File: src/rtl/rr_handshake_arbiter_pkg.sv
// Shared types and helpers for the round-robin handshake arbiter.
// Default widths match the PE-lane front end of the shared datapath.
package rr_handshake_arbiter_pkg;

  localparam int DEF_NUM_REQ = 4;
  localparam int DEF_DATA_W  = 32;
  localparam int DEF_ID_W    = $clog2(DEF_NUM_REQ);

  typedef logic [DEF_DATA_W-1:0] beat_t;
  typedef logic [DEF_ID_W-1:0]   arb_id_t;

  // Next round-robin slot with an explicit wrap, so non-power-of-2 counts work
  function automatic int wrap_inc(input int idx, input int n);
    return (idx == n - 1) ? 0 : idx + 1;
  endfunction

endpackage

File: src/rtl/rr_handshake_arbiter_if.sv
// Requester-side and downstream valid/ready bundle of the arbiter.
// master drives requests and out_rdy; slave is the arbiter itself.
interface rr_handshake_arbiter_if
  import rr_handshake_arbiter_pkg::*;
#(
  parameter int NUM_REQ = DEF_NUM_REQ,
  parameter int DATA_W  = DEF_DATA_W,
  parameter int ID_W    = $clog2(NUM_REQ)
);

  logic [NUM_REQ-1:0]        req_vld;
  logic [NUM_REQ-1:0]        req_last;
  logic [NUM_REQ*DATA_W-1:0] req_data;
  logic [NUM_REQ-1:0]        req_rdy;
  logic                      out_vld;
  logic [DATA_W-1:0]         out_data;
  logic                      out_last;
  logic [ID_W-1:0]           out_id;
  logic                      out_rdy;
  logic                      locked;

  modport master (
    output req_vld, req_last, req_data, out_rdy,
    input  req_rdy, out_vld, out_data, out_last, out_id, locked
  );

  modport slave (
    input  req_vld, req_last, req_data, out_rdy,
    output req_rdy, out_vld, out_data, out_last, out_id, locked
  );

endinterface

File: src/rtl/rr_priority_pick.sv
// Rotating priority encoder: first set bit of req starting at ptr.
// Purely combinational; shared by the arbiters in the datapath.
module rr_priority_pick #(
  parameter int N    = 4,
  parameter int ID_W = $clog2(N)
) (
  input  logic [N-1:0]    req,
  input  logic [ID_W-1:0] ptr,
  output logic [ID_W-1:0] grant,
  output logic            grant_vld
);

  int idx;

  always_comb begin
    grant     = '0;
    grant_vld = 1'b0;
    idx       = 0;
    for (int k = 0; k < N; k++) begin
      idx = int'(ptr) + k;
      if (idx >= N) idx = idx - N;
      if (!grant_vld && req[idx]) begin
        grant_vld = 1'b1;
        grant     = ID_W'(idx);
      end
    end
  end

endmodule

File: src/rtl/rr_handshake_arbiter.sv
// Packet-aware N-to-1 round-robin arbiter with a registered output beat.
// Grant stays on one requester from first beat until its last beat.
module rr_handshake_arbiter
  import rr_handshake_arbiter_pkg::*;
#(
  parameter int NUM_REQ = DEF_NUM_REQ,
  parameter int DATA_W  = DEF_DATA_W,
  parameter int ID_W    = $clog2(NUM_REQ)
) (
  input logic                 clk,
  input logic                 rst,
  rr_handshake_arbiter_if.slave bus
);

  logic [NUM_REQ-1:0][DATA_W-1:0] data_v;
  logic [NUM_REQ-1:0] elig;
  logic [NUM_REQ-1:0] mask;
  logic [NUM_REQ-1:0] rdy;
  logic [ID_W-1:0]    grant;
  logic [ID_W-1:0]    rr_ptr;
  logic [ID_W-1:0]    lock_id;
  logic [ID_W-1:0]    out_id;
  logic [DATA_W-1:0]  out_data;
  logic               grant_vld;
  logic               load_en;
  logic               xfer;
  logic               out_vld;
  logic               out_last;
  logic               locked;

  assign data_v  = bus.req_data;
  assign load_en = bus.out_rdy | ~out_vld;

  always_comb begin
    elig = '0;
    if (locked) elig[lock_id] = 1'b1;
    else        elig = '1;
  end

  assign mask = bus.req_vld & elig;

  rr_priority_pick #(
    .N    (NUM_REQ),
    .ID_W (ID_W)
  ) u_pick (
    .req       (mask),
    .ptr       (rr_ptr),
    .grant     (grant),
    .grant_vld (grant_vld)
  );

  always_comb begin
    rdy = '0;
    if (load_en && grant_vld && !rst) rdy[grant] = 1'b1;
  end

  assign xfer = |(bus.req_vld & rdy);

  always_ff @(posedge clk) begin
    if (rst) begin
      out_vld  <= 1'b0;
      out_data <= '0;
      out_last <= 1'b0;
      out_id   <= '0;
      locked   <= 1'b0;
      lock_id  <= '0;
      rr_ptr   <= '0;
    end else if (xfer) begin
      out_vld  <= 1'b1;
      out_data <= data_v[grant];
      out_last <= bus.req_last[grant];
      out_id   <= grant;
      if (!bus.req_last[grant]) begin
        locked  <= 1'b1;
        lock_id <= grant;
      end else begin
        locked  <= 1'b0;
        rr_ptr  <= ID_W'(wrap_inc(int'(grant), NUM_REQ));
      end
    end else if (bus.out_rdy) begin
      out_vld <= 1'b0;
    end
  end

  assign bus.req_rdy  = rdy;
  assign bus.out_vld  = out_vld;
  assign bus.out_data = out_data;
  assign bus.out_last = out_last;
  assign bus.out_id   = out_id;
  assign bus.locked   = locked;

  a_rdy_onehot: assert property (@(posedge clk) $onehot0(rdy));

  a_out_hold: assert property (@(posedge clk) disable iff (rst)
    (out_vld && !bus.out_rdy) |=>
      (out_vld && $stable(out_data) && $stable(out_last) && $stable(out_id)));

  a_lock_grant: assert property (@(posedge clk) disable iff (rst)
    locked |-> (!grant_vld || grant == lock_id));

  // Requesters must not change a pending beat until it is taken
  for (genvar i = 0; i < NUM_REQ; i++) begin : g_req_hold
    a_req_hold: assert property (@(posedge clk) disable iff (rst)
      (bus.req_vld[i] && !rdy[i]) |=>
        (!bus.req_vld[i] || ($stable(data_v[i]) && $stable(bus.req_last[i]))));
  end

endmodule
File: src/flat_wrapper.sv
// flat-port wrapper written by rule: the top's interface ports become plain ports
module rr_handshake_arbiter_flat import rr_handshake_arbiter_pkg::*;
#(
  parameter int NUM_REQ = DEF_NUM_REQ,
  parameter int DATA_W  = DEF_DATA_W,
  parameter int ID_W    = $clog2(NUM_REQ)
)
  (clk, rst, bus_req_vld, bus_req_last, bus_req_data, bus_out_rdy, bus_req_rdy, bus_out_vld, bus_out_data, bus_out_last, bus_out_id, bus_locked);
  rr_handshake_arbiter_if #(.NUM_REQ(NUM_REQ), .DATA_W(DATA_W), .ID_W(ID_W)) bus_i ();
  input logic clk;
  input logic rst;
  input wire logic [$bits(bus_i.req_vld)-1:0] bus_req_vld;
  input wire logic [$bits(bus_i.req_last)-1:0] bus_req_last;
  input wire logic [$bits(bus_i.req_data)-1:0] bus_req_data;
  input wire logic [$bits(bus_i.out_rdy)-1:0] bus_out_rdy;
  output wire logic [$bits(bus_i.req_rdy)-1:0] bus_req_rdy;
  output wire logic [$bits(bus_i.out_vld)-1:0] bus_out_vld;
  output wire logic [$bits(bus_i.out_data)-1:0] bus_out_data;
  output wire logic [$bits(bus_i.out_last)-1:0] bus_out_last;
  output wire logic [$bits(bus_i.out_id)-1:0] bus_out_id;
  output wire logic [$bits(bus_i.locked)-1:0] bus_locked;
  assign bus_i.req_vld = bus_req_vld;
  assign bus_i.req_last = bus_req_last;
  assign bus_i.req_data = bus_req_data;
  assign bus_i.out_rdy = bus_out_rdy;
  assign bus_req_rdy = bus_i.req_rdy;
  assign bus_out_vld = bus_i.out_vld;
  assign bus_out_data = bus_i.out_data;
  assign bus_out_last = bus_i.out_last;
  assign bus_out_id = bus_i.out_id;
  assign bus_locked = bus_i.locked;
  rr_handshake_arbiter #(.NUM_REQ(NUM_REQ), .DATA_W(DATA_W), .ID_W(ID_W)) u_core (.clk(clk), .rst(rst), .bus(bus_i));
endmodule
File: config.mk
export PLATFORM = asap7
export DESIGN_NAME = rr_handshake_arbiter_flat
export DESIGN_NICKNAME = d
export VERILOG_FILES = /design/src/rtl/rr_handshake_arbiter_pkg.sv /design/src/rtl/rr_handshake_arbiter_if.sv /design/src/rtl/rr_priority_pick.sv /design/src/rtl/rr_handshake_arbiter.sv /design/src/flat_wrapper.sv
export SDC_FILE = /design/constraint.sdc
export NUM_CORES = 1
export LEC_CHECK = 0
export ABC_AREA = 1
export BUFFER_PORTS_ARGS = -buffer_cell BUFx2_ASAP7_75t_R
export CELL_PAD_IN_SITES_DETAIL_PLACEMENT = 0
export CELL_PAD_IN_SITES_GLOBAL_PLACEMENT = 1
export CORE_MARGIN = 1
export CORE_UTILIZATION = 39
export CORNER = WC
export CTS_CLUSTER_DIAMETER = 10
export DETAILED_ROUTE_END_ITERATION = 7
export PLACE_DENSITY_LB_ADDON = 0.1
export SKIP_LAST_GASP = 1
export SLEW_MARGIN = 15
export SYNTH_ARGS = -nofsm -noshare
export SYNTH_HDL_FRONTEND = slang
export SYNTH_SLANG_ARGS = --single-unit
File: constraint.sdc
# times in ps, capacitances in fF
create_clock -name clk -period 1650 [get_ports clk]
set_input_delay 165 -clock clk [delete_from_list [all_inputs] [get_ports clk]]
set_output_delay 165 -clock clk [all_outputs]
set_load 5 [all_outputs]
File: asap7_excerpts/config.mk
# Excerpt of asap7/config.mk
# The design's config.mk overrides what is set with ?=.
export DONT_USE_CELLS          = *x1p*_ASAP7* *xp*_ASAP7*
export DONT_USE_CELLS          += SDF* ICG*
export IO_PLACER_H             ?= M4
export IO_PLACER_V             ?= M5
export MIN_ROUTING_LAYER       ?= M2
export MIN_CLK_ROUTING_LAYER   ?= M4
export MAX_ROUTING_LAYER       ?= M7
File: asap7_excerpts/tech.lef
# Excerpt of asap7/lef/asap7_tech_1x_201209.lef
LAYER M1
  TYPE ROUTING ;
  DIRECTION VERTICAL ;
  PITCH 0.036 ;
  WIDTH 0.018 ;
END M1
LAYER M2
  TYPE ROUTING ;
  DIRECTION HORIZONTAL ;
  WIDTH 0.018 ;
  PITCH 0.045 0.036 ;
END M2
LAYER M3
  TYPE ROUTING ;
  DIRECTION VERTICAL ;
  PITCH 0.036 ;
  WIDTH 0.018 ;
END M3
LAYER M4
  TYPE ROUTING ;
  DIRECTION HORIZONTAL ;
  PITCH 0.048 ;
  WIDTH 0.024 ;
END M4
LAYER M5
  TYPE ROUTING ;
  DIRECTION VERTICAL ;
  PITCH 0.048 ;
  WIDTH 0.024 ;
END M5
LAYER M6
  TYPE ROUTING ;
  DIRECTION HORIZONTAL ;
  PITCH 0.064 ;
  WIDTH 0.032 ;
END M6
LAYER M7
  TYPE ROUTING ;
  DIRECTION VERTICAL ;
  PITCH 0.064 ;
  WIDTH 0.032 ;
  TYPE ROUTING ;
  DIRECTION VERTICAL ;
END M7
# Excerpt of asap7/lef/asap7sc7p5t_28_R_1x_220121a.lef
SITE asap7sc7p5t
  CLASS CORE ;
  SIZE 0.054 BY 0.270 ;
END asap7sc7p5t
File: asap7_excerpts/setRC.tcl
# Excerpt of asap7/setRC.tcl
# Resistance in kohm and capacitance in fF, per um of wire. Final timing uses extracted values instead.
set_layer_rc -layer M2 -resistance 4.62311E-02 -capacitance 1.84542E-01
set_layer_rc -layer M3 -resistance 3.63251E-02 -capacitance 1.53955E-01
set_layer_rc -layer M4 -resistance 2.03083E-02 -capacitance 1.89434E-01
set_layer_rc -layer M5 -resistance 1.93005E-02 -capacitance 1.71593E-01
set_layer_rc -layer M6 -resistance 1.18619E-02 -capacitance 1.76146E-01
set_layer_rc -layer M7 -resistance 1.25311E-02 -capacitance 1.47030E-01
set_wire_rc -signal -resistance 3.23151E-02 -capacitance 1.73323E-01
set_wire_rc -clock -resistance 5.13971E-02 -capacitance 1.44549E-01
File: asap7_excerpts/cells.lib
/* Parts of the Liberty data used for synthesis and timing (excerpt, values as in the source).
   Cells: for some kinds of gate, the type with the most instances after synthesis of run 1. It also
   covers part of the worst setup path after synthesis of run 1. Some of that path's arcs have their
   delay table, with only the index points near the path's slews and loads. Of an arc's conditions,
   only those that set its delay on the path are kept. Units and nominal conditions, the same in
   each file, are given once. Other cells, attributes and tables are omitted. */
/* asap7/lib/NLDM/asap7sc7p5t_AO_RVT_SS_nldm_211120.lib.gz */
library (asap7sc7p5t_AO_RVT_SS_nldm_211120) {
  delay_model : table_lookup;
  capacitive_load_unit (1,ff);
  leakage_power_unit : "1pW";
  time_unit : "1ps";
  voltage_unit : "1V";
  input_threshold_pct_fall : 50;
  input_threshold_pct_rise : 50;
  nom_temperature : 100;
  nom_voltage : 0.63;
  output_threshold_pct_fall : 50;
  output_threshold_pct_rise : 50;
  slew_lower_threshold_pct_fall : 10;
  slew_lower_threshold_pct_rise : 10;
  slew_upper_threshold_pct_fall : 90;
  slew_upper_threshold_pct_rise : 90;
  operating_conditions (PVT_0P63V_100C) {
    process : 1;
    temperature : 100;
    voltage : 0.63;
  }
  cell (AOI21x1_ASAP7_75t_R) {
    area : 0.11664;
    leakage_power () {
      value : 1808.77;
    }
    pin (Y) {
      direction : output;
      function : "(!A1 * !B) + (!A2 * !B)";
    }
    pin (A1) {
      direction : input;
      capacitance : 1.02945;
    }
    pin (A2) {
      direction : input;
      capacitance : 0.885352;
    }
    pin (B) {
      direction : input;
      capacitance : 1.06635;
    }
  }
}
/* asap7/lib/NLDM/asap7sc7p5t_INVBUF_RVT_SS_nldm_220122.lib.gz */
library (asap7sc7p5t_INVBUF_RVT_SS_nldm_211120) {
  lu_table_template (delay_template_7x7_x1) {
    variable_1 : input_net_transition;
    variable_2 : total_output_net_capacitance;
  }
  cell (BUFx6f_ASAP7_75t_R) {
    area : 0.1458;
    pin (Y) {
      direction : output;
      function : "A";
      timing () {
        related_pin : "A";
        timing_sense : positive_unate;
        timing_type : combinational;
        cell_fall (delay_template_7x7_x1) {
          index_1 ("80, 160");
          index_2 ("2.88, 5.76");
          values ( \
            "45.8207, 49.4843", \
            "59.1864, 63.2342" \
          );
        }
      }
    }
    pin (A) {
      direction : input;
      capacitance : 1.11924;
    }
  }
  cell (INVx1_ASAP7_75t_R) {
    area : 0.04374;
    leakage_power () {
      value : 707.158;
    }
    pin (Y) {
      direction : output;
      function : "!A";
    }
    pin (A) {
      direction : input;
      capacitance : 0.578766;
    }
  }
  cell (INVx2_ASAP7_75t_R) {
    area : 0.05832;
    pin (Y) {
      direction : output;
      function : "!A";
      timing () {
        related_pin : "A";
        timing_sense : negative_unate;
        timing_type : combinational;
        cell_fall (delay_template_7x7_x1) {
          index_1 ("40, 80");
          index_2 ("1.44, 2.88, 5.76");
          values ( \
            "17.0873, 22.8326, 31.5101", \
            "23.0666, 31.2309, 43.3065" \
          );
        }
      }
    }
    pin (A) {
      direction : input;
      capacitance : 1.10936;
    }
  }
}
/* asap7/lib/NLDM/asap7sc7p5t_OA_RVT_SS_nldm_211120.lib.gz */
library (asap7sc7p5t_OA_RVT_SS_nldm_211120) {
  lu_table_template (delay_template_7x7_x1) {
    variable_1 : input_net_transition;
    variable_2 : total_output_net_capacitance;
  }
  cell (OAI21x1_ASAP7_75t_R) {
    area : 0.11664;
    pin (Y) {
      direction : output;
      function : "(!A1 * !A2) + (!B)";
      timing () {
        related_pin : "B";
        timing_sense : negative_unate;
        timing_type : combinational;
        when : "(!A1 * A2)";
        cell_fall (delay_template_7x7_x1) {
          index_1 ("40, 80, 160");
          index_2 ("5.76, 11.52");
          values ( \
            "45.6785, 70.674", \
            "59.3138, 84.8061", \
            "79.5789, 112.051" \
          );
        }
      }
    }
    pin (A1) {
      direction : input;
      capacitance : 1.02824;
    }
    pin (A2) {
      direction : input;
      capacitance : 0.874367;
    }
    pin (B) {
      direction : input;
      capacitance : 1.16756;
    }
  }
}
/* asap7/lib/NLDM/asap7sc7p5t_SEQ_RVT_SS_nldm_220123.lib */
library (asap7sc7p5t_SEQ_RVT_SS_nldm_220123) {
  cell (DFFHQNx1_ASAP7_75t_R) {
    area : 0.2916;
    leakage_power () {
      value : 3148.24;
    }
    pin (QN) {
      direction : output;
      function : "IQN";
    }
    pin (CLK) {
      direction : input;
      capacitance : 0.446638;
    }
    pin (D) {
      direction : input;
      capacitance : 0.524726;
    }
    ff (IQN,IQNN) {
      clocked_on : "CLK";
      next_state : "!D";
    }
  }
}
/* asap7/lib/NLDM/asap7sc7p5t_SIMPLE_RVT_SS_nldm_211120.lib.gz */
library (asap7sc7p5t_SIMPLE_RVT_SS_nldm_211120) {
  lu_table_template (delay_template_7x7_x1) {
    variable_1 : input_net_transition;
    variable_2 : total_output_net_capacitance;
  }
  cell (AND2x2_ASAP7_75t_R) {
    area : 0.08748;
    leakage_power () {
      value : 2258.46;
    }
    pin (Y) {
      direction : output;
      function : "(A * B)";
      timing () {
        related_pin : "B";
        timing_sense : positive_unate;
        timing_type : combinational;
        cell_rise (delay_template_7x7_x1) {
          index_1 ("20, 40, 80");
          index_2 ("2.88, 5.76");
          values ( \
            "38.5289, 48.544", \
            "44.7979, 54.791", \
            "54.1786, 64.3634" \
          );
        }
      }
    }
    pin (A) {
      direction : input;
      capacitance : 0.447496;
    }
    pin (B) {
      direction : input;
      capacitance : 0.490388;
    }
  }
  cell (NOR2x1_ASAP7_75t_R) {
    area : 0.08748;
    leakage_power () {
      value : 1352.53;
    }
    pin (Y) {
      direction : output;
      function : "(!A * !B)";
    }
    pin (A) {
      direction : input;
      capacitance : 0.940205;
    }
    pin (B) {
      direction : input;
      capacitance : 0.955654;
    }
  }
  cell (NOR2x2_ASAP7_75t_R) {
    area : 0.1458;
    pin (Y) {
      direction : output;
      function : "(!A * !B)";
      timing () {
        related_pin : "B";
        timing_sense : negative_unate;
        timing_type : combinational;
        cell_fall (delay_template_7x7_x1) {
          index_1 ("20, 40");
          index_2 ("2.88, 5.76");
          values ( \
            "19.4243, 26.5561", \
            "25.9905, 34.0992" \
          );
        }
      }
    }
    pin (A) {
      direction : input;
      capacitance : 1.81013;
    }
    pin (B) {
      direction : input;
      capacitance : 1.92722;
    }
  }
}
## Word-level counts from Yosys, hierarchy flattened

Index checks and enable logic that the tools add are counted.

| word-level totals | value |
|---|---|
| bits in registers | 41 |
| output and inout port bits | 41 |
| input bits | 139 |
| logic and storage cells | 86 |

| cells by class | value |
|---|---|
| eq/ne operators | 1 |
| reduce and logical (&&, ||, !) cells | 15 |
| add/subtract/negate cells | 8 |
| mux-type cells | 38 |
| bitwise gates (word level) | 5 |
| $lt $le $gt $ge | 12 |

Operators by type and width:

| cell | count |
|---|---|
| $mux 32 | 5 |
| $lt 32x4->1 const B | 4 |
| $bmux 32 s2 | 1 |
| $mux 1 | 18 |
| $sub 3x3->4 const B | 3 |
| $bmux 1 s2 | 5 |
| $mux 2 | 5 |
| $ge 3x3->1 const B | 3 |
| $and 4x4->4 | 2 |
| $mux 4 | 2 |
| $logic_and 1x1->1 | 7 |
| $add 2x2->3 const B | 2 |
| $lt 2x3->1 const B | 2 |
| $demux 1 s2 | 2 |
| $ge 2x1->1 const B | 2 |
| $logic_not 1->1 | 4 |
| $reduce_and 2->1 | 2 |
| $reduce_or 4->1 | 1 |
| $sub 2x3->4 const B | 1 |
| $add 2x1->3 const B | 1 |
| $ge 2x3->1 const B | 1 |
| $add 2x1->2 const B | 1 |
| $eq 2x1->1 const B | 1 |
| $not 1->1 | 2 |
| 2 further kinds | 2 |

## Depth between registers and ports, before layout

Gate-level depths: netlist of run 1.

| depth | value |
|---|---|
| depth after elaboration | 27 |
| depth in mapped cells | 15 |
| gate-level depth less buffers | 14 |

## Cells and area by module

Synthesis of run 1 repeated with hierarchy kept, for this count alone.

| unflattened totals | value |
|---|---|
| cell total of the unflattened synthesis | 389 |
| area, all modules | 48.070 µm² |

By module, submodules not included:

| module | seq. area each (µm²) | cells each | instances | area an instance (µm²) |
|---|---|---|---|---|
| rr_handshake_arbiter | 11.956 | 332 | 1 | 42.253 |
| rr_priority_pick | 0.000 | 57 | 1 | 5.817 |

## Least setup slack after synthesis of run 1

No wires, ideal clock.

| timing path | value |
|---|---|
| path type | input port to output port |
| start | input bus_req_vld[0] |
| end | output bus_req_rdy[3] |
| data required time | 1485.0 ps |
| setup slack | 899.3 ps |
| buffers on the path | 2 |
| data arrival time | 585.7 ps |
| cell stages on the path | 11 |
| cells stage by stage | INVx1 -> OAI21x1 -> INVx2 -> NOR2x1 -> NOR2x2 -> OAI21x1 -> OAI21x1 -> BUFx6f -> BUFx3 -> NOR2x1 -> AND2x2 |

| on the way | value |
|---|---|
| longest elaborated chain between the ends | 19 |
| elaborated cells on any way between the ends | 35 |
| classes of those cells | 2 x order compare; 23 x mux; 1 x bitwise; 9 x reduce/logical |

RTL lines:

| item | RTL line | RTL |
|---|---|---|
| from (decl) | flat_wrapper.sv:12 | `input wire logic [$bits(bus_i.req_vld)-1:0] bus_req_vld;` |
| $and 4x4->4 * | rr_handshake_arbiter.sv:40 | `assign mask = bus.req_vld & elig;` |
| $bmux 1 s2 | rr_priority_pick.sv:22 | `if (!grant_vld && req[idx]) begin` |
| $mux 1 (implied by the code) (2 in a row) | rr_priority_pick.sv:22 |  |
| $mux 1 | rr_priority_pick.sv:22 |  |
| $logic_not 1->1 | rr_priority_pick.sv:22 |  |
| $logic_and 1x1->1 | rr_priority_pick.sv:22 |  |
| $mux 1 | rr_priority_pick.sv:22 |  |
| $logic_not 1->1 | rr_priority_pick.sv:22 |  |
| [2 not listed] | n/a |  |
| $logic_not 1->1 | rr_priority_pick.sv:22 |  |
| $logic_and 1x1->1 | rr_priority_pick.sv:22 |  |
| $mux 2 | rr_priority_pick.sv:22 |  |
| $lt 2x3->1 (implied by the code) or $ge 2x1->1 (tied branches) | rr_handshake_arbiter.sv:54 | `if (load_en && grant_vld && !rst) rdy[grant] = 1'b1;` |
| $logic_and 1x1->1 (implied by the code) | rr_handshake_arbiter.sv:54 |  |
| $mux 1 (implied by the code) | rr_handshake_arbiter.sv:54 |  |
| $demux 1 s2 | rr_handshake_arbiter.sv:54 |  |
| $mux 4 * | rr_handshake_arbiter.sv:54 |  |
| to (decl) | flat_wrapper.sv:16 | `output wire logic [$bits(bus_i.req_rdy)-1:0] bus_req_rdy;` |

Every way passes the cells marked *; elsewhere a longest branch is shown, timed or not. The select of a mux whose other input is x is not followed.

## Worst setup path after layout of run 1

| timing path | value |
|---|---|
| start | register u_core.rr_ptr[0] |
| end | output bus_req_rdy[0] |

| on the way | value |
|---|---|
| longest elaborated chain between the ends | 20 |
| elaborated cells on any way between the ends | 49 |
| classes of those cells | 7 x add/sub; 6 x order compare; 27 x mux; 9 x reduce/logical |

RTL lines:

| item | RTL line | RTL |
|---|---|---|
| from (decl) | rr_handshake_arbiter.sv:20 | `logic [ID_W-1:0] rr_ptr;` |
| from (signal assigned) | rr_handshake_arbiter.sv:78 | `rr_ptr <= ID_W'(wrap_inc(int'(grant), NUM_REQ));` |
| parallel branches: the longest is 19 deep, another holds $sub 3x3->4 | n/a |  |
| $mux 4 * | rr_handshake_arbiter.sv:54 |  |

Every way passes the cells marked *. The select of a mux whose other input is x is not followed.

## Cells and area after synthesis of run 1, for the excerpt's cell types

Cells by type:

| cell type | count | area of all instances (µm²) |
|---|---|---|
| NOR2x1 | 62 | 5.424 |
| AOI21x1 | 53 | 6.182 |
| INVx1 | 51 | 2.231 |
| DFFHQNx1 | 41 | 11.956 |
| AND2x2 | 40 | 3.499 |
| OAI21x1 | 31 | 3.616 |
| BUFx6f | 5 | 0.729 |
| INVx2 | 5 | 0.292 |
| NOR2x2 | 1 | 0.146 |
| other types (17) | 166 | 17.292 |
| total | 455 | 51.365 |

## Cell delays on the worst setup path before layout of run 1

No wires, ideal clock.

| start of the path | value |
|---|---|
| path type | input port to output port |
| arrival at the input port | 165.0 ps |

Arc by arc:

| cell type | timing arc | edge in and out | input slew (ps) | fanout | load (fF) | cell delay (ps) | output arrival (ps) |
|---|---|---|---|---|---|---|---|
| INVx1 | A->Y | rise->fall | 0.0 | 2 | 2.04 | 12.7 | 177.7 |
| OAI21x1 | A1->Y | fall->rise | 22.5 | 3 | 3.06 | 35.4 | 213.0 |
| INVx2 | A->Y | rise->fall | 56.2 | 2 | 1.83 | 21.3 | 234.4 |
| NOR2x1 | B->Y | fall->rise | 22.1 | 1 | 1.93 | 25.0 | 259.4 |
| NOR2x2 | B->Y | rise->fall | 36.2 | 4 | 3.81 | 27.3 | 286.7 |
| OAI21x1 | A1->Y | fall->rise | 34.4 | 9 | 6.38 | 60.2 | 346.9 |
| OAI21x1 | B->Y | rise->fall | 102.3 | 7 | 6.96 | 70.7 | 417.6 |
| BUFx6f | A->Y | fall->fall | 87.2 | 10 | 5.73 | 50.7 | 468.3 |
| BUFx3 | A->Y | fall->fall | 20.3 | 10 | 7.73 | 42.6 | 510.9 |
| NOR2x1 | B->Y | fall->rise | 32.7 | 3 | 1.46 | 25.0 | 535.9 |
| AND2x2 | B->Y | rise->rise | 32.4 | 1 | 5.00 | 49.8 | 585.7 |

| at the end point | value |
|---|---|
| data arrival time | 585.7 ps |
| data required time | 1485.0 ps |
| setup slack | 899.3 ps |

==> results of run 1 <==
final cells by class:
class,instances,area [um2]
clock buffer,7,0.6998
fill,753,65.25
inverter,58,2.741
multi-input combinational,320,33.08
sequential,41,11.96
tap,84,2.449
timing repair buffer,183,13.65
cells by family (layout without fill, tap and decap cells):
| logic type | count (synthesis) | in the layout | share of synthesized area, % |
|---|---|---|---|
| AO/OA/AOI/OAI | 177 | 177 | 38.92 |
| XOR/XNOR | 2 | 2 | 0.6245 |
| AND/OR/NAND/NOR | 141 | 141 | 24.87 |
| flip-flops | 41 | 41 | 23.28 |
| buffers and inverters | 94 | 248 | 12.32 |
worst paths after layout:
kind,slack (ps),start,depth (start not counted),end
max,557,u_core.rr_ptr[0],10,bus_req_rdy[0]
min,77,u_core.bus.out_data[0],1,u_core.bus.out_data[0]
max reg2reg,746,u_core.rr_ptr[0],11,u_core.bus.out_data[13]
min reg2reg,77,u_core.bus.out_data[0],1,u_core.bus.out_data[0]
metrics by stage:
step | setup slack (ps) | hold WS [ps] | std cells
global placement | 663.2 | 76.82 | 684
global route | 496.5 | 80.31 | 693
floorplan | 899.3 | 74.34 | 455
finish | 556.9 | 77.14 | 693
detailed placement | 652.6 | 77.29 | 684
CTS | 557.7 | 77.56 | 691
critical path, delay by kind of cell (launching register included):
kind / cells / cell delay [ps]
buffers and inverters: 4 / 356
flip-flops: 1 / 167
AND/OR/NAND/NOR: 3 / 128
AO/OA/AOI/OAI: 3 / 147
sequential cells by signal, indices dropped and copies added (netlist names):
signal,flops
u_core.bus.locked,1
u_core.bus.out_data,32
u_core.bus.out_id,2
u_core.bus.out_last,1
u_core.bus.out_vld,1
u_core.lock_id,2
u_core.rr_ptr,2
synth_stat cells:
cell type / count
AO21x1: 52
BUFx3: 11
OA211x2: 1
OR4x1: 21
BUFx12f: 2
BUFx6f: 5
AND3x1: 1
NOR2x1: 62
NAND3x1: 1
AND2x2: 40
AOI22x1: 27
INVx5: 1
BUFx2: 16
DFFHQNx1: 41
NAND2x1: 15
OAI22x1: 6
INVx4: 1
XOR2x2: 1
INVx2: 5
BUFx4f: 2
XNOR2x2: 1
OA21x2: 7
NOR2x2: 1
AOI21x1: 53
INVx1: 51
OAI21x1: 31
layer usage:
| layer | vias to the layer above | track usage (%) |
|---|---|---|
| M7 | - | 0 |
| M6 | 0 | 0 |
| M5 | 0 | 4.409 |
| M4 | 100 | 4.858 |
| M3 | 282 | 16.17 |
| M2 | 2250 | 18.71 |
| M1 | 1832 | - |
==> metrics.md, run 1 <==
| Metric | Value |
|---|---|
| Clock skew | 5.062 ps |
| Total Wirelength | 1330 um |
| CP peak stage delay | 167 ps |
| RD Place Congestion | 0.5440 |
| CTS Buf Count | 5 |
| Worst Hold Class | reg2reg |
| Clock net sink count | 41 |
| # Max-Cap Violations | 0 |
| Antenna diode count | 0 |
| Cell area after synthesis | 51.37 um2 |
| Routed WL per cell | 1.919 um |
| Largest net degree at the start of global routing | 71 |
| Clk buf depth | 2 |
| Overall Global Routing Usage | 8.924% |
| Max FO, Critical Path | 70 |
| Status | finished, final reports clean |
| H-tree levels | 2 |
| Leading cell type in the layout, fill and taps excluded | BUFx2 |
| Clock Latency Late Sink | 81 ps |
| CTS Hold Bufs | 0 |
| Finished Cell Area | 64.57 um2 |
| Max-slew violation count | 0 |
| CP Data Arrival Time | 928 ps |
| Seq cells post-synth | 41 |
| Sequential fraction of the synthesis area | 23.28% |
| NumNets Final | 748 |
| Netlist cell types | 26 |
| Grt ovf | 0 |
| Vias per cell | 6.442 |
| DR pass1 iterations | 3 |
| Post-DP HPWL | 1024 um |
| Clk slew on worst S/H paths | 37 ps |
| M4 routed WL | 158 um |
| M3 routed WL | 564 um |
| Syn Nets | 594 |
| Residual DRC | 0 |
| Starting Density | 39.57% |
| First-pass GRT wire length | 2072 um |
| Least-Margin Pin Slew | 261.9 ps |
| Iteration-0 DRC Markers | 31 |
| Fin util | 49.74% |
| I/O Pins | 180 |
| Worst slew margin | 18.15% |
| Setup TNS | 0 ps |
| Setup crit end kind | output port |
| Top cells by area, synth | DFFHQNx1, AOI21x1, NOR2x1 |
| Setup crit start kind | flip-flop |
| F_max | 914.8 MHz |
| Required @ worst endpoint | 1485 ps |
| Min Tclk post-route | 1093 ps |
| Placed instance area | 63.47 um2 |
| Die H | 13.48 um |
| Die Area | 181.6 um2 |
| Die width | 13.48 um |
| Highest Signal Layer | M5 |
| DRT M2 WL | 502 um |
| Share of cells above drive strength 1 | 40.89% |
| Tcrit/Tclk final | 66.25% |
| Share of the synthesized area in the top cell type | 23.28% |
| CP max-delay cell | DFFHQNx1 |
| Crit-path cells | INVx2 -> AOI21x1 -> NOR2x1 -> NOR2x2 -> OAI21x1 -> OAI21x1 -> BUFx5 -> INVx4 -> NOR2x1 -> BUFx2 |
| Endpoints failing setup | 0 |
| CTS Root Cell | BUFx4 |
| Most frequent cells in the layout | BUFx2, NOR2x1, AOI21x1 |
| Antenna viol nets, final | 0 |
| Post-CTS Repair Setup Buffers | 0 |
| Post-Syn Instances | 455 |
| Critical path class | reg2out |
| Synth area leader | DFFHQNx1 |
| Hold Fails Final Rpt | 0 |
| Vias in the first global route | 4590 |
| Core ar. | 129.8 um2 |
| PortBufs | 179 |
| RSZ-0062 raised after global routing | no |
| CTS tree | done |
| P&R area growth vs syn | 25.72% |
| Yosys warning count | 1 |
| Row count | 42 |
| Vias | 4464 |
| CTS resizes | 0 |
| Syn_area_per_cell | 0.1129 um2 |
Power of run 1 is left out: the tool's default activity adds up to more than one toggle a clock period on the data nets, which glitch-free logic cannot reach.
==> run 2: changes to the inputs <==
--- a/config.mk
+++ b/config.mk
@@ -5,12 +5,12 @@
 export SDC_FILE = /design/constraint.sdc
 export NUM_CORES = 1
 export LEC_CHECK = 0
-export ABC_AREA = 1
+export ABC_AREA = 0
 export BUFFER_PORTS_ARGS = -buffer_cell BUFx2_ASAP7_75t_R
 export CELL_PAD_IN_SITES_DETAIL_PLACEMENT = 0
 export CELL_PAD_IN_SITES_GLOBAL_PLACEMENT = 1
 export CORE_MARGIN = 1
-export CORE_UTILIZATION = 39
+export CORE_UTILIZATION = 34
 export CORNER = WC
 export CTS_CLUSTER_DIAMETER = 10
 export DETAILED_ROUTE_END_ITERATION = 7
==> constraint.sdc (replaced) <==
# times in ps, capacitances in fF
create_clock -name clk -period 1030 [get_ports clk]
set_input_delay 103 -clock clk [delete_from_list [all_inputs] [get_ports clk]]
set_output_delay 103 -clock clk [all_outputs]
set_load 5 [all_outputs]
==> run 2 against run 1 <==
Effect of this change: critical path depth shrank 3; sequential cell count unchanged; first-iteration DRC count grew 90%; hold slack got worse by 19 ps; highest routed layer unchanged.
==> metrics.md, run 2 <==
| Metric | Value |
|---|---|
| Status | finished, final reports clean |
| # Max-Cap Violations | 0 (unchanged) |
| NumNets Final | 692 (-7.5%) |
| Overall Global Routing Usage | 8.678% (-0.25 points) |
| Share of the synthesized area in the top cell type | 27.15% (+3.9 points) |
| CP Data Arrival Time | 681 ps (-247 ps) |
| Max-slew violation count | 0 (unchanged) |
| CTS Buf Count | 5 (unchanged) |
| CTS Hold Bufs | 0 (unchanged) |
| Adder-cell share of the synthesized area | 0% (unchanged) |
| Synth area leader | DFFHQNx1 |
| DR pass1 iterations | 3 (unchanged) |
| Setup crit end kind | output port |
| Vias in the first global route | 4050 (-12%) |
| Max FO, Critical Path | 21 (-70%) |
| Finished Cell Area | 58.63 um2 (-9.2%) |
| Clk buf depth | 2 (unchanged) |
| Pwr dens | 3726 mW/mm2 |
| Reg2reg end | u_core.lock_id[1] |
| Clock net sink count | 41 (unchanged) |
| Placed instance area | 57.50 um2 (-9.4%) |
| Seq cells post-synth | 41 (unchanged) |
| Highest Signal Layer | M5 |
| Share of cells above drive strength 1 | 58.12% (+17 points) |
| Compound-Gate Fraction of Synth Area | 40.36% (+1.4 points) |
| Sequential fraction of the synthesis area | 27.15% (+3.9 points) |
| Sequential share of power | 27.6% |
| P_int | 0.0001307 W |
| Die width | 13.38 um (-0.71%) |
| F_max | 1276 MHz |
| Termination of the worst setup path | bus_req_rdy[2] |
| Clock skew | 5.845 ps (+0.7830 ps) |
| Most frequently used cell type in the post-synthesis netlist | AO21x1 |
| Worst hold slack | 58.04 ps (-19.10 ps) |
| M3 routed WL | 552 um (-2.1%) |
| Die Area | 179.0 um2 (-1.4%) |
| Routed WL per cell | 2.017 um (+5.1%) |
| Setup TNS | 0 ps (unchanged) |
| Netlist cell types | 32 (+23%) |
| M4 routed WL | 161 um (+1.9%) |
| Antenna viol nets, final | 0 (unchanged) |
| Row count | 41 (-2.4%) |
| Critical path class | reg2out |
| Required @ worst endpoint | 927 ps (-558 ps) |
| Yosys warning count | 1 (unchanged) |
| CTS resizes | 0 (unchanged) |
| Grt ovf | 0 (unchanged) |
| Post-synth top cells | AO21x1, AND2x2, OA21x2 |
| CTS tree | done |
| Die H | 13.38 um (-0.71%) |
| Hold Fails Final Rpt | 0 (unchanged) |
| PortBufs | 179 (unchanged) |
| RD Place Congestion | 0.5436 (about the same) |
| Syn Nets | 529 (-11%) |
| R2R Path Start | u_core.bus.locked |
| Post-DP HPWL | 958.5 um (-6.4%) |
| Post-CTS Repair Setup Buffers | 0 (unchanged) |
| Overall Power | 0.0002184 W |
| Largest family of logic cells by synthesized area | compound AO/OA/AOI/OAI gates |
| Largest net degree at the start of global routing | 40 (-44%) |
| Antenna diode count | 0 (unchanged) |
| Leading cell type in the layout, fill and taps excluded | BUFx2 |
| Clock Latency Late Sink | 83 ps (+2 ps) |
| Worst vdd ir | 742.4 uV |
| Endpoints failing setup | 0 (unchanged) |
| Leakage | 709.6 nW |
| Core ar. | 125.5 um2 (-3.3%) |
| Post-Syn Instances | 390 (-14%) |
| I/O Pins | 180 (unchanged) |
| Cell area after synthesis | 44.03 um2 (-14%) |
| H-tree levels | 2 (unchanged) |
| Hold_sp | bus_out_rdy |
| Top_reg_cell synth | DFFHQNx1 |
| Residual DRC | 0 (unchanged) |
| Simple-Gate Fraction of Synth Area | 21.92% (-2.9 points) |
| Starting Density | 35.08% (-4.5 points) |
| Worst slew margin | 24.80% (+6.7 points) |
| Setup crit start kind | flip-flop |
| Most frequent cells in the layout | BUFx2, AO21x1, AND2x2 |
| FF-to-FF setup slack | 347 ps (-399 ps) |
| Xor/xnor share of the synthesized area | 0.3642% (-0.26 points) |
| Clk slew on worst S/H paths | 38 ps (about the same) |
| Sw Ratio | 39.85% |
| Tcrit/Tclk final | 76.08% |
| Top cells by area, synth | DFFHQNx1, AO21x1, AND2x2 |
| Worst Hold Class | in2reg |
| Switching pwr | 0.00008705 W |
| First-pass GRT wire length | 1972 um (-4.8%) |
| Ys async rst share | 0% (unchanged) |
| Syn_area_per_cell | 0.1129 um2 (about the same) |
| Biggest register | u_core.bus.out_data |
| Worst reg-to-reg path cell count | 9 (-2) |
| Total Wirelength | 1283 um (-3.5%) |
| Comb power frac | 60.8% |
| FILL cells | 736 (-2.3%) |
| CTS Root Cell | BUFx4 |
| Vias | 4117 (-7.8%) |
| Min Tclk post-route | 783.7 ps |
| DRT M2 WL | 486 um (-3.2%) |
| Clk pwr share | 11.6% |
| Vias per cell | 6.473 (+0.49%) |
| Start point of the critical path | u_core.bus.locked |
| Iteration-0 DRC Markers | 59 (+90%) |
| Max reg flops | 32 (unchanged) |
| RSZ-0062 raised after global routing | no |
| P&R area growth vs syn | 33.14% |
| Least-Margin Pin Slew | 240.6 ps (-21.29 ps) |
run 2: power groups by stage:
stage | sequential (W) | combinational (W) | clock [W]
after floorplan | 0.0000603 | 0.000113 | 0
after global placement | 0.0000618 | 0.000133 | 0
after detailed placement | 0.0000619 | 0.000133 | 0
after CTS | 0.0000603 | 0.000134 | 0.0000261
after global routing | 0.0000610 | 0.000140 | 0.0000272
final | 0.0000603 | 0.000133 | 0.0000253
run 2: how the worst min path moves through the flow:
| stage | end | cells after the start |
|---|---|---|
| 5_1_grt | u_core.bus.out_vld | 3 |
| 3_3_place_gp | u_core.bus.out_last | 1 |
| 3_5_place_dp | u_core.bus.out_id[0] | 1 |
| 4_1_cts | u_core.bus.out_vld | 3 |
| 6_report | u_core.bus.out_vld | 3 |
| 2_1_floorplan | u_core.bus.out_last | 1 |
run 2: cell type report:
class / count / area [um2] / area share, %
well taps: 82 / 2.391 / 4.079
multi-input cells: 276 / 27.60 / 47.08
inverters: 41 / 1.808 / 3.084
clock buffers: 8 / 0.9477 / 1.617
flip-flops and latches: 41 / 11.96 / 20.39
repair buffers: 188 / 13.92 / 23.75
run 2: critical path, stage by stage (launching register included):
cell      delay [ps]
DFFHQNx1         123
AO21x2            62
AND3x2            36
AOI21x1           18
OA211x2           49
OA21x2            74
AND3x1           147
BUFx2             84
run 2: cell families after synthesis:
group,count (synthesis)
AO/OA/AOI/OAI,167
XOR/XNOR,1
buffers and inverters,73
flip-flops,41
AND/OR/NAND/NOR,108
run 2: per-layer routing:
layer	up-vias	track usage [%]
M1	1667	-
M4	89	4.258
M3	307	16.32
M5	0	3.656
M2	2054	18.54
M7	-	0
M6	0	0
run 2: metrics by stage:
step,utilization [%],worst slack [ps],cells
2_1_floorplan,-,476.2,390
3_3_place_gp,45.57,337.4,624
3_5_place_dp,45.81,332.3,626
4_1_cts,46.56,240.6,634
5_1_grt,46.70,212.9,636
6_report,46.70,246.3,636
Note: power is estimated with default switching activity, not from simulation.
==> run 3: changes to the inputs <==
==> constraint.sdc (replaced) <==
# times in ps, capacitances in fF
create_clock -name clk -period 790 [get_ports clk]
set_input_delay 79 -clock clk [delete_from_list [all_inputs] [get_ports clk]]
set_output_delay 79 -clock clk [all_outputs]
set_load 5 [all_outputs]
==> run 3 against run 2 <==
Effect of this change: clock skew down 1.5 ps; utilization down 0.23 points; total power up 30%; count of clock-buffer cells in the layout unchanged; sequential cell count unchanged; via count down 0.39%; critical path depth unchanged; largest cell class unchanged.
==> metrics.md, run 3 (synthesis results as in run 2) <==
| Metric | Value |
|---|---|
| Hold_sp | bus_out_rdy |
| Status | finished, final reports clean |
| DR pass1 iterations | 2 (-1) |
| Critical path class | reg2out |
| RD Place Congestion | 0.5435 (about the same) |
| Clock Latency Late Sink | 82 ps (about the same) |
| P&R area growth vs syn | 32.48% |
| Vias per cell | 6.468 (about the same) |
| CP Data Arrival Time | 621 ps (-59 ps) |
| Share of cells above drive strength 1 | 58.15% (about the same) |
| WHS Path Cells | 3 (unchanged) |
| Cell Count, Final, Fillers Out | 634 (-0.31%) |
| Clock net sink count | 41 (unchanged) |
| Most frequent cells in the layout | BUFx2, AO21x1, AND2x2 |
| Max FO, Critical Path | 21 (unchanged) |
| Antenna viol nets, final | 0 (unchanged) |
| I/O Pins | 180 (unchanged) |
| Clk slew on worst S/H paths | 36 ps (-2 ps) |
| F_max | 1428 MHz |
| FF-to-FF setup slack | 143 ps (-204 ps) |
| CTS Hold Bufs | 0 (unchanged) |
| Die width | 13.38 um (unchanged) |
| RSZ-0062 raised after global routing | no |
| Required @ worst endpoint | 711 ps (-216 ps) |
| # Max-Cap Violations | 0 (unchanged) |
| First-pass GRT wire length | 1975 um (+0.15%) |
| FILL cells | 717 (-2.6%) |
| Endpoints failing setup | 0 (unchanged) |
| NumNets Final | 690 (-0.29%) |
| Setup crit end kind | output port |
| Overall Global Routing Usage | 8.638% (-0.041 points) |
| Antenna diode count | 0 (unchanged) |
| Starting Density | 35.08% (unchanged) |
| CP peak stage delay | 126 ps (-22 ps) |
| Least-Margin Pin Slew | 232.7 ps (-7.927 ps) |
| Largest net degree at the start of global routing | 37 (-7.5%) |
| Post-DP HPWL | 964.6 um (+0.64%) |
| Setup TNS | 0 ps (unchanged) |
| Tcrit/Tclk final | 88.66% |
| Max reg flops | 32 (unchanged) |
| Leading cell type in the layout, fill and taps excluded | BUFx2 |
| Core ar. | 125.5 um2 (unchanged) |
| Register area | 11.96 um2 (unchanged) |
| Clk buf depth | 2 (unchanged) |
| Biggest register | u_core.bus.out_data |
| Worst Hold Class | in2reg |
| CTS Root Cell | BUFx4 |
| Start point of the critical path | u_core.bus.locked |
| CTS tree | done |
| Total Wirelength | 1286 um (+0.23%) |
| Grt ovf | 0 (unchanged) |
| Pwr dens | 4865 mW/mm2 (+31%) |
| Hold EP | u_core.bus.out_vld |
| Min Tclk post-route | 700.4 ps |
| Crit-path cells | AO21x2 -> AND3x2 -> AOI21x1 -> OA211x2 -> OAI21x1 -> AND3x1 -> BUFx2 |
| CTS Buf Count | 5 (unchanged) |
| Row count | 41 (unchanged) |
| CTS resizes | 0 (unchanged) |
| Multi-input logic area | 27.60 um2 (unchanged) |
| Hold Fails Final Rpt | 0 (unchanged) |
| Worst reg-to-reg path cell count | 9 (unchanged) |
| Post-CTS Repair Setup Buffers | 0 (unchanged) |
| H-tree levels | 2 (unchanged) |
| R2R Path Start | u_core.bus.locked |
| Residual DRC | 0 (unchanged) |
| Vias | 4101 (-0.39%) |
| Iteration-0 DRC Markers | 46 (-22%) |
| Worst slew margin | 27.28% (+2.5 points) |
| Setup crit start kind | flip-flop |
| Vias in the first global route | 4077 (+0.67%) |
| Reg2reg end | u_core.rr_ptr[0] |
| Placed cells | 626 (unchanged) |
| CP max-delay cell | DFFHQNx1 |
| Max-slew violation count | 0 (unchanged) |
| Leakage | 703.6 nW (-0.84%) |
| Die Area | 179.0 um2 (unchanged) |
| Clock skew | 4.340 ps (-1.505 ps) |
| Worst vdd ir | 1229 uV (+66%) |
| Routed WL per cell | 2.028 um (+0.55%) |
| Die H | 13.38 um (unchanged) |
| PortBufs | 179 (unchanged) |
## run 3: metrics by stage
step	util [%]	hold WS, ps	setup WS [ps]	instance area [um2]	total power [W]
floorplan	-	74.90	260.2	44.03	0.0002255
global placement	45.70	78.60	157.0	57.37	0.0002540
detailed placement	45.70	80.15	148.7	57.37	0.0002543
CTS	46.46	33.40	95.67	58.32	0.0002865
global route	46.47	35.41	68.59	58.33	0.0002963
finish	46.47	35.46	89.57	58.33	0.0002838
## run 3: worst max path at each step
stage	slack, ps	end
global placement	157	u_core.bus.out_data[7]
global route	69	bus_req_rdy[0]
detailed placement	149	u_core.rr_ptr[0]
CTS	96	bus_req_rdy[0]
floorplan	260	bus_req_rdy[0]
finish	90	bus_req_rdy[0]
## run 3: area by class of cell
| cell class | instances | share of cell area [%] |
|---|---|---|
| multi-input cells | 276 | 47.31 |
| repair buffers | 186 | 23.34 |
| flip-flops and latches | 41 | 20.49 |
| well taps | 82 | 4.099 |
| inverters | 41 | 3.124 |
| clock buffers | 8 | 1.625 |
## run 3: where the power goes
| group | switching, W | internal [W] |
|---|---|---|
| registers | 0.00000863 | 0.0000700 |
| clock network | 0.0000160 | 0.0000167 |
| logic | 0.0000888 | 0.0000829 |
| total | 0.000113 | 0.000170 |
## run 3: metal layers
metal / part of all wire, % / vias to the layer above / wire length, um / track usage, %
M3: 42 / 266 / 543 / 16.15
M7: 0 / - / 0 / 0
M5: 6.9 / 0 / 89 / 3.982
M2: 40 / 2078 / 511 / 18.61
M6: 0 / 0 / 0 / 0
M1: - / 1663 / - / -
M4: 11 / 94 / 141 / 3.856
## run 3: worst max-delay path, delay by kind of cell, from the launching register on
kind | cells | cell delay, ps
AOI/OAI and AO/OA | 4 | 240
buffers and inverters | 1 | 45
DFF | 1 | 126
and+or+nand+nor | 2 | 123
